<file path="src/rtl/led_frame_scheduler_if.sv">
// Byte stream from the frame scheduler to the LED serializer.
// The scheduler drives everything except out_ready.
interface led_frame_scheduler_if #(
    parameter int unsigned DEV_W = 5
);
    logic [7:0]       out_data;
    logic [DEV_W-1:0] out_dev;
    logic             out_last;
    logic             out_frame_last;
    logic             out_valid;
    logic             out_ready;

    modport master (
        output out_data, out_dev, out_last, out_frame_last, out_valid,
        input  out_ready
    );

    modport slave (
        input  out_data, out_dev, out_last, out_frame_last, out_valid,
        output out_ready
    );
endinterface

</file>
<file path="src/rtl/led_frame_scheduler.sv">
// Read-side sequencer: walks every frame RAM bank in device order and streams each byte,
// tagged with device index and last flags, to the LED serializer.
module led_frame_scheduler #(
    parameter int unsigned NUM_DEVICES = 20,
    parameter int unsigned DEV_W       = 5,
    parameter int unsigned DEPTH       = 512,
    parameter int unsigned AW          = 9
) (
    input  logic                  clk,
    input  logic                  reset,
    input  logic                  start,
    input  logic [9:0]            bytes_per_dev,
    output logic                  rd_en,
    output logic [AW-1:0]         raddr,
    output logic [DEV_W-1:0]      rd_dev,
    input  logic [7:0]            ram_dout,
    led_frame_scheduler_if.master out_if,
    output logic                  busy,
    output logic                  done,
    output logic                  overrun
);

    localparam logic [9:0]       MaxLen  = 10'(DEPTH);
    localparam logic [DEV_W-1:0] LastDev = DEV_W'(NUM_DEVICES - 1);

    typedef enum logic [2:0] {StIdle, StFetch, StLatch, StPresent, StDone} state_e;

    state_e           state_q, state_d;
    logic [9:0]       len_q, len_d;
    logic [DEV_W-1:0] dev_q, dev_d;
    logic [AW-1:0]    addr_q, addr_d;
    logic [7:0]       out_data_q, out_data_d;
    logic [DEV_W-1:0] out_dev_q, out_dev_d;
    logic             out_last_q, out_last_d;
    logic             out_frame_last_q, out_frame_last_d;
    logic             done_q, done_d;

    logic [9:0] start_len;
    logic       hs;

    assign start_len = (bytes_per_dev > MaxLen) ? MaxLen : bytes_per_dev;
    assign hs        = (state_q == StPresent) && out_if.out_ready;

    always_ff @(posedge clk or posedge reset) begin
        if (reset) begin
            state_q <= StIdle;
        end else begin
            state_q <= state_d;
        end
    end

    always_comb begin
        state_d = state_q;
        unique case (state_q)
            StIdle:    if (start) state_d = (start_len == 10'd0) ? StDone : StFetch;
            StFetch:   state_d = StLatch;
            StLatch:   state_d = StPresent;
            StPresent: if (hs) state_d = out_frame_last_q ? StDone : StFetch;
            StDone:    state_d = StIdle;
            default:   state_d = StIdle;
        endcase
    end

    always_comb begin
        len_d            = len_q;
        dev_d            = dev_q;
        addr_d           = addr_q;
        out_data_d       = out_data_q;
        out_dev_d        = out_dev_q;
        out_last_d       = out_last_q;
        out_frame_last_d = out_frame_last_q;
        done_d           = (state_q == StDone);
        unique case (state_q)
            StIdle: begin
                if (start) begin
                    len_d  = start_len;
                    dev_d  = '0;
                    addr_d = '0;
                end
            end
            StLatch: begin
                out_data_d       = ram_dout;
                out_dev_d        = dev_q;
                out_last_d       = (10'(addr_q) == len_q - 10'd1);
                out_frame_last_d = out_last_d && (dev_q == LastDev);
            end
            StPresent: begin
                // On the frame-last byte the counters are left alone; IDLE reloads them.
                if (hs && !out_frame_last_q) begin
                    if (out_last_q) begin
                        dev_d  = dev_q + DEV_W'(1);
                        addr_d = '0;
                    end else begin
                        addr_d = addr_q + AW'(1);
                    end
                end
            end
            default: ;
        endcase
    end

    always_ff @(posedge clk or posedge reset) begin
        if (reset) begin
            len_q            <= '0;
            dev_q            <= '0;
            addr_q           <= '0;
            out_data_q       <= '0;
            out_dev_q        <= '0;
            out_last_q       <= 1'b0;
            out_frame_last_q <= 1'b0;
            done_q           <= 1'b0;
        end else begin
            len_q            <= len_d;
            dev_q            <= dev_d;
            addr_q           <= addr_d;
            out_data_q       <= out_data_d;
            out_dev_q        <= out_dev_d;
            out_last_q       <= out_last_d;
            out_frame_last_q <= out_frame_last_d;
            done_q           <= done_d;
        end
    end

    always_comb begin
        rd_en            = 1'b0;
        raddr            = '0;
        rd_dev           = '0;
        busy             = 1'b0;
        out_if.out_valid = 1'b0;
        unique case (state_q)
            StFetch: begin
                rd_en  = 1'b1;
                raddr  = addr_q;
                rd_dev = dev_q;
                busy   = 1'b1;
            end
            StLatch:   busy = 1'b1;
            StPresent: begin
                busy             = 1'b1;
                out_if.out_valid = 1'b1;
            end
            default: ;
        endcase
    end

    assign overrun               = start && (state_q != StIdle);
    assign done                  = done_q;
    assign out_if.out_data       = out_data_q;
    assign out_if.out_dev        = out_dev_q;
    assign out_if.out_last       = out_last_q;
    assign out_if.out_frame_last = out_frame_last_q;

endmodule

</file>
<file path="src/flat_wrapper.sv">
// flat-port wrapper written by rule: the top's interface ports become plain ports
module led_frame_scheduler_flat 
#(
    parameter int unsigned NUM_DEVICES = 20,
    parameter int unsigned DEV_W       = 5,
    parameter int unsigned DEPTH       = 512,
    parameter int unsigned AW          = 9
)
  (clk, reset, start, bytes_per_dev, rd_en, raddr, rd_dev, ram_dout, busy, done, overrun, out_if_out_data, out_if_out_dev, out_if_out_last, out_if_out_frame_last, out_if_out_valid, out_if_out_ready);
  led_frame_scheduler_if #(.DEV_W(DEV_W)) out_if_i ();
  input  logic clk;
  input  logic reset;
  input  logic start;
  input  logic [9:0] bytes_per_dev;
  output logic rd_en;
  output logic [AW-1:0] raddr;
  output logic [DEV_W-1:0] rd_dev;
  input  logic [7:0] ram_dout;
  output logic busy;
  output logic done;
  output logic overrun;
  output wire logic [$bits(out_if_i.out_data)-1:0] out_if_out_data;
  output wire logic [$bits(out_if_i.out_dev)-1:0] out_if_out_dev;
  output wire logic [$bits(out_if_i.out_last)-1:0] out_if_out_last;
  output wire logic [$bits(out_if_i.out_frame_last)-1:0] out_if_out_frame_last;
  output wire logic [$bits(out_if_i.out_valid)-1:0] out_if_out_valid;
  input wire logic [$bits(out_if_i.out_ready)-1:0] out_if_out_ready;
  assign out_if_out_data = out_if_i.out_data;
  assign out_if_out_dev = out_if_i.out_dev;
  assign out_if_out_last = out_if_i.out_last;
  assign out_if_out_frame_last = out_if_i.out_frame_last;
  assign out_if_out_valid = out_if_i.out_valid;
  assign out_if_i.out_ready = out_if_out_ready;
  led_frame_scheduler #(.NUM_DEVICES(NUM_DEVICES), .DEV_W(DEV_W), .DEPTH(DEPTH), .AW(AW)) u_core (.clk(clk), .reset(reset), .start(start), .bytes_per_dev(bytes_per_dev), .rd_en(rd_en), .raddr(raddr), .rd_dev(rd_dev), .ram_dout(ram_dout), .out_if(out_if_i), .busy(busy), .done(done), .overrun(overrun));
endmodule
</file>
<file path="config.mk">
export PLATFORM = asap7
export DESIGN_NAME = led_frame_scheduler_flat
export DESIGN_NICKNAME = d
export VERILOG_FILES = /design/src/rtl/led_frame_scheduler_if.sv /design/src/rtl/led_frame_scheduler.sv /design/src/flat_wrapper.sv
export SDC_FILE = /design/constraint.sdc
export NUM_CORES = 1
export LEC_CHECK = 0
export BUFFER_PORTS_ARGS = -buffer_cell BUFx2_ASAP7_75t_R
export CAP_MARGIN = 20
export CORE_UTILIZATION = 45
export CORNER = BC
export CTS_BUF_LIST = BUFx16f_ASAP7_75t_R
export DETAILED_ROUTE_END_ITERATION = 8
export GPL_TIMING_DRIVEN = 0
export MAX_ROUTING_LAYER = M5
export PLACE_DENSITY = 0.75
export SYNTH_ARGS = -nofsm -noshare
export SYNTH_HDL_FRONTEND = slang
export SYNTH_SLANG_ARGS = --single-unit
</file>
<file path="constraint.sdc">
# times in ps, capacitances in fF
create_clock -name clk -period 530 [get_ports clk]
set_input_delay 53 -clock clk [delete_from_list [all_inputs] [get_ports clk]]
set_output_delay 53 -clock clk [all_outputs]
set_load 0.5 [all_outputs]
</file>
==> results.cfg, run 1 <==
[setup_path]
start_kind = register
end_kind = output pin
cpMaxStageDelayCell = DFFASRHQNx1
worst-endpoint-arrival_ps = 226
path_max_fanout = 10
worstPathCellList = INVx1 -> OR3x1 -> BUFx2 -> BUFx2 -> NOR2x1 -> BUFx2
critPathTopFamily = buffers and inverters
slowest_delay_ps = 56
path_class = reg -> out
crit_buf_inv = 4
cp_common_cell = BUFx2
cp.required_ps = 477

[yosys]
ys_ff_latch = 43
synthFlopType = DFFASRHQNx1
synth_seq_area_share = 0.4261
synth_top_area_cell = DFFASRHQNx1
async_flop_share = 1.000
syn_area_sq_um = 38.26
synth_cell_types = 33
yosys.area.top_type_share = 0.4261
yosysMostFrequentCell = DFFASRHQNx1
synth.top_cells.by_area = DFFASRHQNx1 43%, INVx1 4.8%, NOR2x1 4.8%
yosysWarnings = 1
yosys-top-cells-count = 43 x DFFASRHQNx1, 42 x INVx1, 21 x NOR2x1
avgSynthCellArea_sq_um = 0.1386
synthCells = 276

[route]
drt_iter0_drc = 47
wl_um = 701
drt_pass1_iterations = 2
antenna_left = 0
wl_per_cell_um = 1.561
viasPerCell = 6.000
drc_errors = 0
dr_total_vias = 2694

[clocking]
cts_tree = built
cts_buffers = 5
cts_root_buf = BUFx16f
clockBufferDepth = 2
cts_setup_buffers = 0
clk_pin_slew_worst_paths_ps = 9
cts.repair.resized = 0
cts.sinks = 43
postCtsHoldBufs = 0
clock_latency_ps = 32
h-tree-depth = 2

[timing]
clock_skew_ps = 2.542
fmax_mhz = 3580
fin_crit_sh = 0.5270
tightest_slew_ps = 48.63
min_period_ps = 279.3
fin_setup_tns_ps = 0
drv_slew = 0
final_hold_viol_count = 0
slew_headroom = 0.8480
fin_hold_ws_ps = 23.33
rsz0062_at_grt = no
finalSetupViolations = 0

[final_layout]
nets = 404
seqCellArea_sq_um = 16.30
n_fill_cell = 463
drive_gt1_frac = 0.3916
antenna_cells = 0
multi_input_area_sq_um = 18.55
areaGrowthSynthToFinish_pct = 26.37
design_area_sq_um = 48.35
fin_util = 0.5911

[grt]
grt_pass1_vias = 2538
grt_use_m4 = 0.02163
grt_pass1_wl_um = 1168
grt.total_usage = 0.09294
grt_max_degree = 23
grt_use_m2 = 0.1622
top_usage_layer = M2
grt_use_m3 = 0.1472
grt_overflow = 0

[floorplanning]
core-area_sq_um = 81.79
die_x_um = 11.22
num_io_pins = 56
fp.dieArea_sq_um = 125.9
initial_core_util = 0.4677
rows = 33
die_height_um = 11.22

[run_status]
status = finished clean

[power]
p_per_area_mw_per_mm2 = 14640
ir_drop_uv = 3743
p_total_w = 0.0007079
p_leak_nw = 25.40

[placed_design]
dpl.hpwl_um = 568.8
io_buffers = 55
place.gp.congestion = 0.6008
dpl-instance-area_sq_um = 46.55

[run]
maxCapViolations = 0

[min_path]
hold_class = in -> async
## path summary, 6_finish.rpt
kind	from	to	slack, ps	cells past startpoint
min in group clk	out_if_out_ready	u_core.state_q[2]$_DFFE_PP0P_	39	2
max in group asynchronous	reset	u_core.out_if.out_last$_DFFE_PP0P_	450	4
min reg2reg	u_core.out_if.out_data[5]$_DFFE_PP0P_	u_core.out_if.out_data[5]$_DFFE_PP0P_	49	2
max reg2reg	u_core.state_q[2]$_DFFE_PP0P_	u_core.addr_q[6]$_DFFE_PP0P_	326	5
min	reset	u_core.out_if.out_data[5]$_DFFE_PP0P_	23	2
max	u_core.state_q[2]$_DFFE_PP0P_	rd_dev[0]	251	6
## power by group
| group | switching (W) | leakage (nW) | total (W) | internal [W] |
|---|---|---|---|---|
| registers | 0.0000287 | 4.80 | 0.000202 | 0.000173 |
| logic | 0.000169 | 18.9 | 0.000368 | 0.000199 |
| clock network | 0.0000499 | 1.74 | 0.000138 | 0.0000879 |
| total | 0.000248 | 25.4 | 0.000708 | 0.000460 |
## through the flow
stage	setup slack, ps	std cells
after floorplan	317.1	318
after global placement	286.6	439
after detailed placement	284.7	441
after CTS	249.9	449
after global routing	242.8	449
final	250.7	449
## flip-flops by register name, summed over array words and instances (netlist names)
name,flops
u_core.dev_q,5
u_core.state_q,3
u_core.out_if.out_data,8
u_core.out_if.out_frame_last,1
u_core.done,1
u_core.out_if.out_dev,5
u_core.out_if.out_last,1
u_core.len_q,10
u_core.addr_q,9
## per-layer routing
metal	wire length, um	part of all wire
M7	0	0
M6	0	0
M5	17	0.024
M4	79	0.11
M3	334	0.48
M2	270	0.39
## layout by cell type, fill, tap and decap left out, types with 4 or more instances in the layout
cell | netlist | final
BUFx2 | 11 | 66
DFFASRHQNx1 | 43 | 43
TIEHIx1 | 1 | 43
INVx1 | 42 | 42
NOR2x1 | 21 | 21
AND3x1 | 18 | 18
OA21x2 | 18 | 18
AO21x1 | 16 | 16
AND2x2 | 14 | 14
OR2x2 | 11 | 11
NAND2x1 | 8 | 8
OR4x1 | 6 | 6
OR3x1 | 6 | 6
XNOR2x2 | 6 | 6
BUFx3 | 5 | 5
OAI21x1 | 5 | 5
OA211x2 | 5 | 5
AND4x1 | 5 | 5
XOR2x2 | 5 | 5
BUFx16f | 0 | 5
AO31x2 | 4 | 4
## worst register-to-register path, delay by kind of cell, from the launching register on
kind                      cells  stage delay, ps
xor gates and xnor gates      1              25
buffers and inverters         1              29
DFF                           1              56
and+or+nand+nor               3              79
## area by class of cell
type | count | share of cell area
clock inverters | 3 | 0.003920
inverters | 42 | 0.03800
well taps | 66 | 0.03981
flip-flops and latches | 43 | 0.3372
multi-input cells | 172 | 0.3836
tie cells | 43 | 0.03890
clock buffers | 5 | 0.03317
plain buffers | 18 | 0.03166
repair buffers | 57 | 0.09379
## logic make-up after synthesis
family	after synthesis	share of synthesized area
DFF	43	0.4261
buffers and inverters	60	0.08803
xor gates and xnor gates	13	0.05526
and+or+nand+nor	101	0.2492
other	1	0.001143
AOI/OAI and AO/OA	58	0.1803
(Power assumes the default switching activity.)
==> run 2, diff against run 1 <==
==> constraint.sdc (replaced) <==
# times in ps, capacitances in fF
create_clock -name clk -period 270 [get_ports clk]
set_input_delay 27 -clock clk [delete_from_list [all_inputs] [get_ports clk]]
set_output_delay 27 -clock clk [all_outputs]
set_load 0.5 [all_outputs]
==> run 2 against run 1 <==
Compared with the run above:
- setup slack got worse by 230 ps
- clock skew fell by 0.18 ps
- sequential cell count did not move
- sequential share of layout area fell by 0.051 points
- via count fell by 0.97%
- final area rose by 0.15%
- power rose by 96%
- largest cell class unchanged
- routed wire length did not move
==> results.cfg, run 2 (same netlist as run 1, synthesis figures left out) <==
[run_status]
status = finished clean

[setup_path]
critPathCapture = rd_dev[0]
crit_cells = 6
r2r-start = u_core.state_q[2]$_DFFE_PP0P_
slowest_delay_ps = 56
r2r_end = u_core.addr_q[6]$_DFFE_PP0P_
crit_buf_inv = 4
path_class = reg -> out
startpoint = u_core.state_q[2]$_DFFE_PP0P_
cpMaxStageDelayCell = DFFASRHQNx1
start_kind = register
path_max_fanout = 10
worst-endpoint-arrival_ps = 226
cp.required_ps = 243
critPathTopFamily = buffers and inverters
end_kind = output pin
rrSetupSlack_ps = 66
worstPathCellList = INVx1 -> OR3x1 -> BUFx2 -> BUFx2 -> NOR2x1 -> BUFx2
reg2regPathDepth = 5
cp_common_cell = BUFx2

[final_layout]
final_cells = 450
multi_input_area_sq_um = 18.55
drive_gt1_frac = 0.3932
nets = 405
seqCellArea_sq_um = 16.30
regMostFlops = u_core.len_q
mostFrequentLayoutCell = BUFx2
final_cell_mix = 67 x BUFx2, 43 x DFFASRHQNx1, 43 x TIEHIx1, 42 x INVx1, 21 x NOR2x1
largest_register_ff_count = 10
antenna_cells = 0
areaGrowthSynthToFinish_pct = 26.56
n_fill_cell = 462

[power]
p_leak_nw = 25.44
swShare = 0.3500
clkPwrFrac = 0.195
p_switching_w = 0.0004866
p_per_area_mw_per_mm2 = 28710
ir_drop_uv = 7352
combPwrFrac = 0.520
internal_power_w = 0.0009035
p_total_w = 0.001390
p_seq_frac = 0.285

[clocking]
clock_latency_ps = 32
h-tree-depth = 2
clockBufferDepth = 2
clk_pin_slew_worst_paths_ps = 9
cts.sinks = 43
cts_tree = built
cts_buffers = 5
cts_root_buf = BUFx16f
cts_setup_buffers = 0

[placed_design]
io_buffers = 55
place_inst = 441
place.gp.congestion = 0.6008
dpl.hpwl_um = 568.8
post-place-ws_ps = 50.73

[grt]
grt_pass1_wl_um = 1168
grt_pass1_vias = 2544
grt_overflow = 0
grt_max_degree = 23
grt.total_usage = 0.09294

[timing]
final_hold_viol_count = 0
slew_headroom = 0.8480
tightest_slew_ps = 48.63
worst_slack_ps = 16.90
finalSetupViolations = 0
fin_setup_tns_ps = 0
fin_crit_sh = 0.9374
rsz0062_at_grt = no
clock_skew_ps = 2.361
drv_slew = 0
fmax_mhz = 3951
min_period_ps = 253.1
fin_hold_ws_ps = 9.623

[floorplanning]
die_x_um = 11.22
fp.dieArea_sq_um = 125.9
initial_core_util = 0.4677
num_io_pins = 56
rows = 33
core-area_sq_um = 81.79
die_height_um = 11.22

[route]
drc_errors = 0
wl_per_cell_um = 1.558
dr_total_vias = 2668
drt_iter0_drc = 56
antenna_left = 0
viasPerCell = 5.929
wl_um = 701
drt_pass1_iterations = 4

[min_path]
hold_class = in -> async

[run]
maxCapViolations = 0
-- run 2: cell count changes in the layout (fill, tap and decap cells not counted), sizes merged --
cell,before,now
BUF,80,81
-- run 2: cell type report --
class                           instances  share of cell area
Clock buffer                            5             0.03312
Sequential cell                        43              0.3366
Clock inverter                          3            0.003914
Tie cell                               43             0.03884
Buffer                                 18             0.03162
Multi-Input combinational cell        172              0.3830
Timing Repair Buffer                   58             0.09515
Tap cell                               66             0.03975
Inverter                               42             0.03794
-- run 2: metal layers --
| metal | wire, um | up-vias | GRT usage |
|---|---|---|---|
| M7 | 0 | - | - |
| M6 | 0 | 0 | - |
| M1 | - | 1081 | - |
| M2 | 272 | 1428 | 0.1622 |
| M3 | 333 | 143 | 0.1472 |
| M4 | 77 | 16 | 0.02163 |
| M5 | 17 | 0 | 0.01642 |
-- run 2: worst register-to-register path, stage delays in order (launching register included) --
cell and delay, ps:
DFFASRHQNx1 56, INVx1 29, OR3x1 35, OR3x2 31
XOR2x2 25, AND2x2 14
-- run 2: worst min path at each step --
stage                startpoint                               endpoint  slack (ps)  cells after the start
2_1_floorplan  out_if_out_ready          u_core.state_q[2]$_DFFE_PP0P_          32                      1
3_3_place_gp   out_if_out_ready          u_core.state_q[2]$_DFFE_PP0P_          47                      2
3_5_place_dp              reset  u_core.out_if.out_data[5]$_DFFE_PP0P_          36                      2
4_1_cts                   reset  u_core.out_if.out_data[5]$_DFFE_PP0P_           9                      3
5_1_grt                   reset  u_core.out_if.out_data[5]$_DFFE_PP0P_           9                      3
6_report                  reset  u_core.out_if.out_data[5]$_DFFE_PP0P_          10                      3
-- run 2: repair_timing --
| action | CTS | global route |
|---|---|---|
| hold buffers | 1 | 0 |
| endpoints found under the hold margin | 1 | 0 |
| gates resized for setup | 0 | 0 |
-- run 2: power by group through the flow --
stage	Sequential (W)	Combinational (W)	Clock, W
2_1_floorplan	0.000395	0.000600	0
3_3_place_gp	0.000400	0.000714	0
3_5_place_dp	0.000401	0.000725	0
4_1_cts	0.000397	0.000728	0.000272
5_1_grt	0.000402	0.000759	0.000279
6_report	0.000396	0.000723	0.000271
-- run 2: per-stage QoR --
stage                     area, sq um  utilization
after floorplan                 40.10            -
after global placement          46.03       0.5627
after detailed placement        46.55       0.5692
after CTS                       48.42       0.5920
after global routing            48.42       0.5920
final                           48.42       0.5920
==> run 3, diff against run 2 <==
--- a/config.mk
+++ b/config.mk
@@ -14,6 +14,7 @@
 export GPL_TIMING_DRIVEN = 0
 export MAX_ROUTING_LAYER = M5
 export PLACE_DENSITY = 0.75
+export SETUP_SLACK_MARGIN = 50.0
 export SYNTH_ARGS = -nofsm -noshare
 export SYNTH_HDL_FRONTEND = slang
 export SYNTH_SLANG_ARGS = --single-unit
==> run 3 against run 2 <==
Compared with the run above:
- global-route usage grew 0.082 points
- count of clock-buffer cells in the layout stayed put
- register-to-register slack gained 4 ps
- clock power barely moved
- critical path type unchanged
- highest routed layer unchanged
==> results.cfg, run 3 (same netlist as run 1, synthesis figures left out) <==
[timing]
fmax_mhz = 4752
final_hold_viol_count = 0
rsz0062_at_grt = no
drv_slew = 0
tightest_slew_ps = 48.87
fin_crit_sh = 0.7793
fin_hold_ws_ps = 9.493
slew_headroom = 0.8473
finalSetupViolations = 0
clock_skew_ps = 2.150
fin_setup_tns_ps = 0
min_period_ps = 210.4
worst_slack_ps = 59.58

[run]
maxCapViolations = 0

[clocking]
cts.sinks = 43
clock_latency_ps = 31
clk_pin_slew_worst_paths_ps = 8
clockBufferDepth = 2
cts_buffers = 5
h-tree-depth = 2
cts_root_buf = BUFx16f
cts_tree = built

[setup_path]
end_kind = output pin
worst-endpoint-arrival_ps = 183
start_kind = register
slowest_delay_ps = 39
startpoint = u_core.state_q[1]$_DFFE_PP0P_
cpMaxStageDelayCell = DFFASRHQNx1
rrSetupSlack_ps = 70
path_max_fanout = 7
worstPathCellList = BUFx3 -> INVx2 -> OR3x1 -> BUFx3 -> BUFx4f -> NOR2x1 -> BUFx2
cp.required_ps = 243
path_class = reg -> out
cp_common_cell = BUFx3
r2r-start = u_core.addr_q[2]$_DFFE_PP0P_

[placed_design]
io_buffers = 55
place.gp.congestion = 0.6008
dpl-instance-area_sq_um = 46.55
dpl.hpwl_um = 568.8
post-place-ws_ps = 50.73

[power]
ir_drop_uv = 7357
p_total_w = 0.001403
p_leak_nw = 25.93
p_per_area_mw_per_mm2 = 28790

[route]
drt_pass1_iterations = 4
dr_wl_m4_um = 80
wl_per_cell_um = 1.562
wl_um = 706
drc_errors = 0
antenna_left = 0
wirelength_m2_um = 272
route.m3.wl_um = 336
dr_total_vias = 2687
viasPerCell = 5.945
drt_iter0_drc = 58

[grt]
grt_pass1_vias = 2581
grt_pass1_wl_um = 1178
grt_overflow = 0
grt.total_usage = 0.09376
grt_max_degree = 23

[final_layout]
nets = 407
mostFrequentLayoutCell = BUFx2
largest_register_ff_count = 10
n_fill_cell = 465
design_area_sq_um = 48.74
drive_gt1_frac = 0.4016
areaGrowthSynthToFinish_pct = 27.40
final_cell_mix = 65 x BUFx2, 43 x DFFASRHQNx1, 43 x TIEHIx1, 40 x INVx1, 21 x NOR2x1
antenna_cells = 0
regMostFlops = u_core.len_q

[floorplanning]
die_x_um = 11.22
fp.dieArea_sq_um = 125.9
initial_core_util = 0.4677
die_height_um = 11.22
rows = 33
num_io_pins = 56
core-area_sq_um = 81.79

[run_status]
status = finished clean

[min_path]
hold_class = in -> async
==> run 3: cell count changes in the layout (fill, tap and decap cells not counted), sizes merged <==
cell  previous run  this run
BUF             81        83
==> run 3: report_power, final <==
| part | leakage, nW | internal [W] | total [W] | switching, W |
|---|---|---|---|---|
| Clock | 1.74 | 0.000173 | 0.000271 | 0.0000980 |
| Sequential | 4.80 | 0.000340 | 0.000396 | 0.0000564 |
| Combinational | 19.4 | 0.000401 | 0.000736 | 0.000335 |
==> run 3: worst max-delay path, delay by kind of cell, from the launching register on <==
| kind | cells | cell delay (ps) |
|---|---|---|
| buffers and inverters | 5 | 82 |
| DFF | 1 | 39 |
| and+or+nand+nor | 2 | 28 |
==> run 3: cell type report <==
cell class / instances / area (sq um) / area share
Sequential cell: 43 / 16.30 / 0.3344
Tie cell: 43 / 1.881 / 0.03859
Timing Repair Buffer: 60 / 4.811 / 0.09871
Multi-Input combinational cell: 172 / 18.55 / 0.3805
Inverter: 42 / 1.866 / 0.03829
Tap cell: 66 / 1.925 / 0.03949
Buffer: 18 / 1.618 / 0.03320
Clock buffer: 5 / 1.604 / 0.03290
Clock inverter: 3 / 0.1895 / 0.003889
==> run 3: path summary, 6_finish.rpt <==
| check | end | cells after the start |
|---|---|---|
| min reg2reg | u_core.out_if.out_dev[1]$_DFFE_PP0P_ | 2 |
| min in group clk | u_core.state_q[2]$_DFFE_PP0P_ | 2 |
| max in group asynchronous | u_core.out_if.out_last$_DFFE_PP0P_ | 5 |
| max reg2reg | u_core.addr_q[8]$_DFFE_PP0P_ | 5 |
| max | raddr[7] | 7 |
| min | u_core.out_if.out_data[5]$_DFFE_PP0P_ | 3 |
==> run 3: metal layers <==
layer  track usage  vias to the layer above  share of wire
M6               -                        0              0
M3          0.1490                      159           0.48
M2          0.1634                     1427           0.39
M1               -                     1085              -
M4         0.02163                       16           0.11
M5         0.01642                        0          0.024
M7               -                        -              0
==> run 3: per-stage QoR <==
step | util | cells
6_report | 0.5959 | 452
5_1_grt | 0.5959 | 452
4_1_cts | 0.5954 | 452
3_5_place_dp | 0.5692 | 441
2_1_floorplan | - | 318
3_3_place_gp | 0.5627 | 439
==> run 3: what timing repair did <==
action	4_1_cts	5_1_grt
hold buffers	1	0
setup buffers	1	0
endpoints found under the hold margin	1	0
cloned	1	0
gates resized for setup	6	2
setup endpoints to repair	10	9
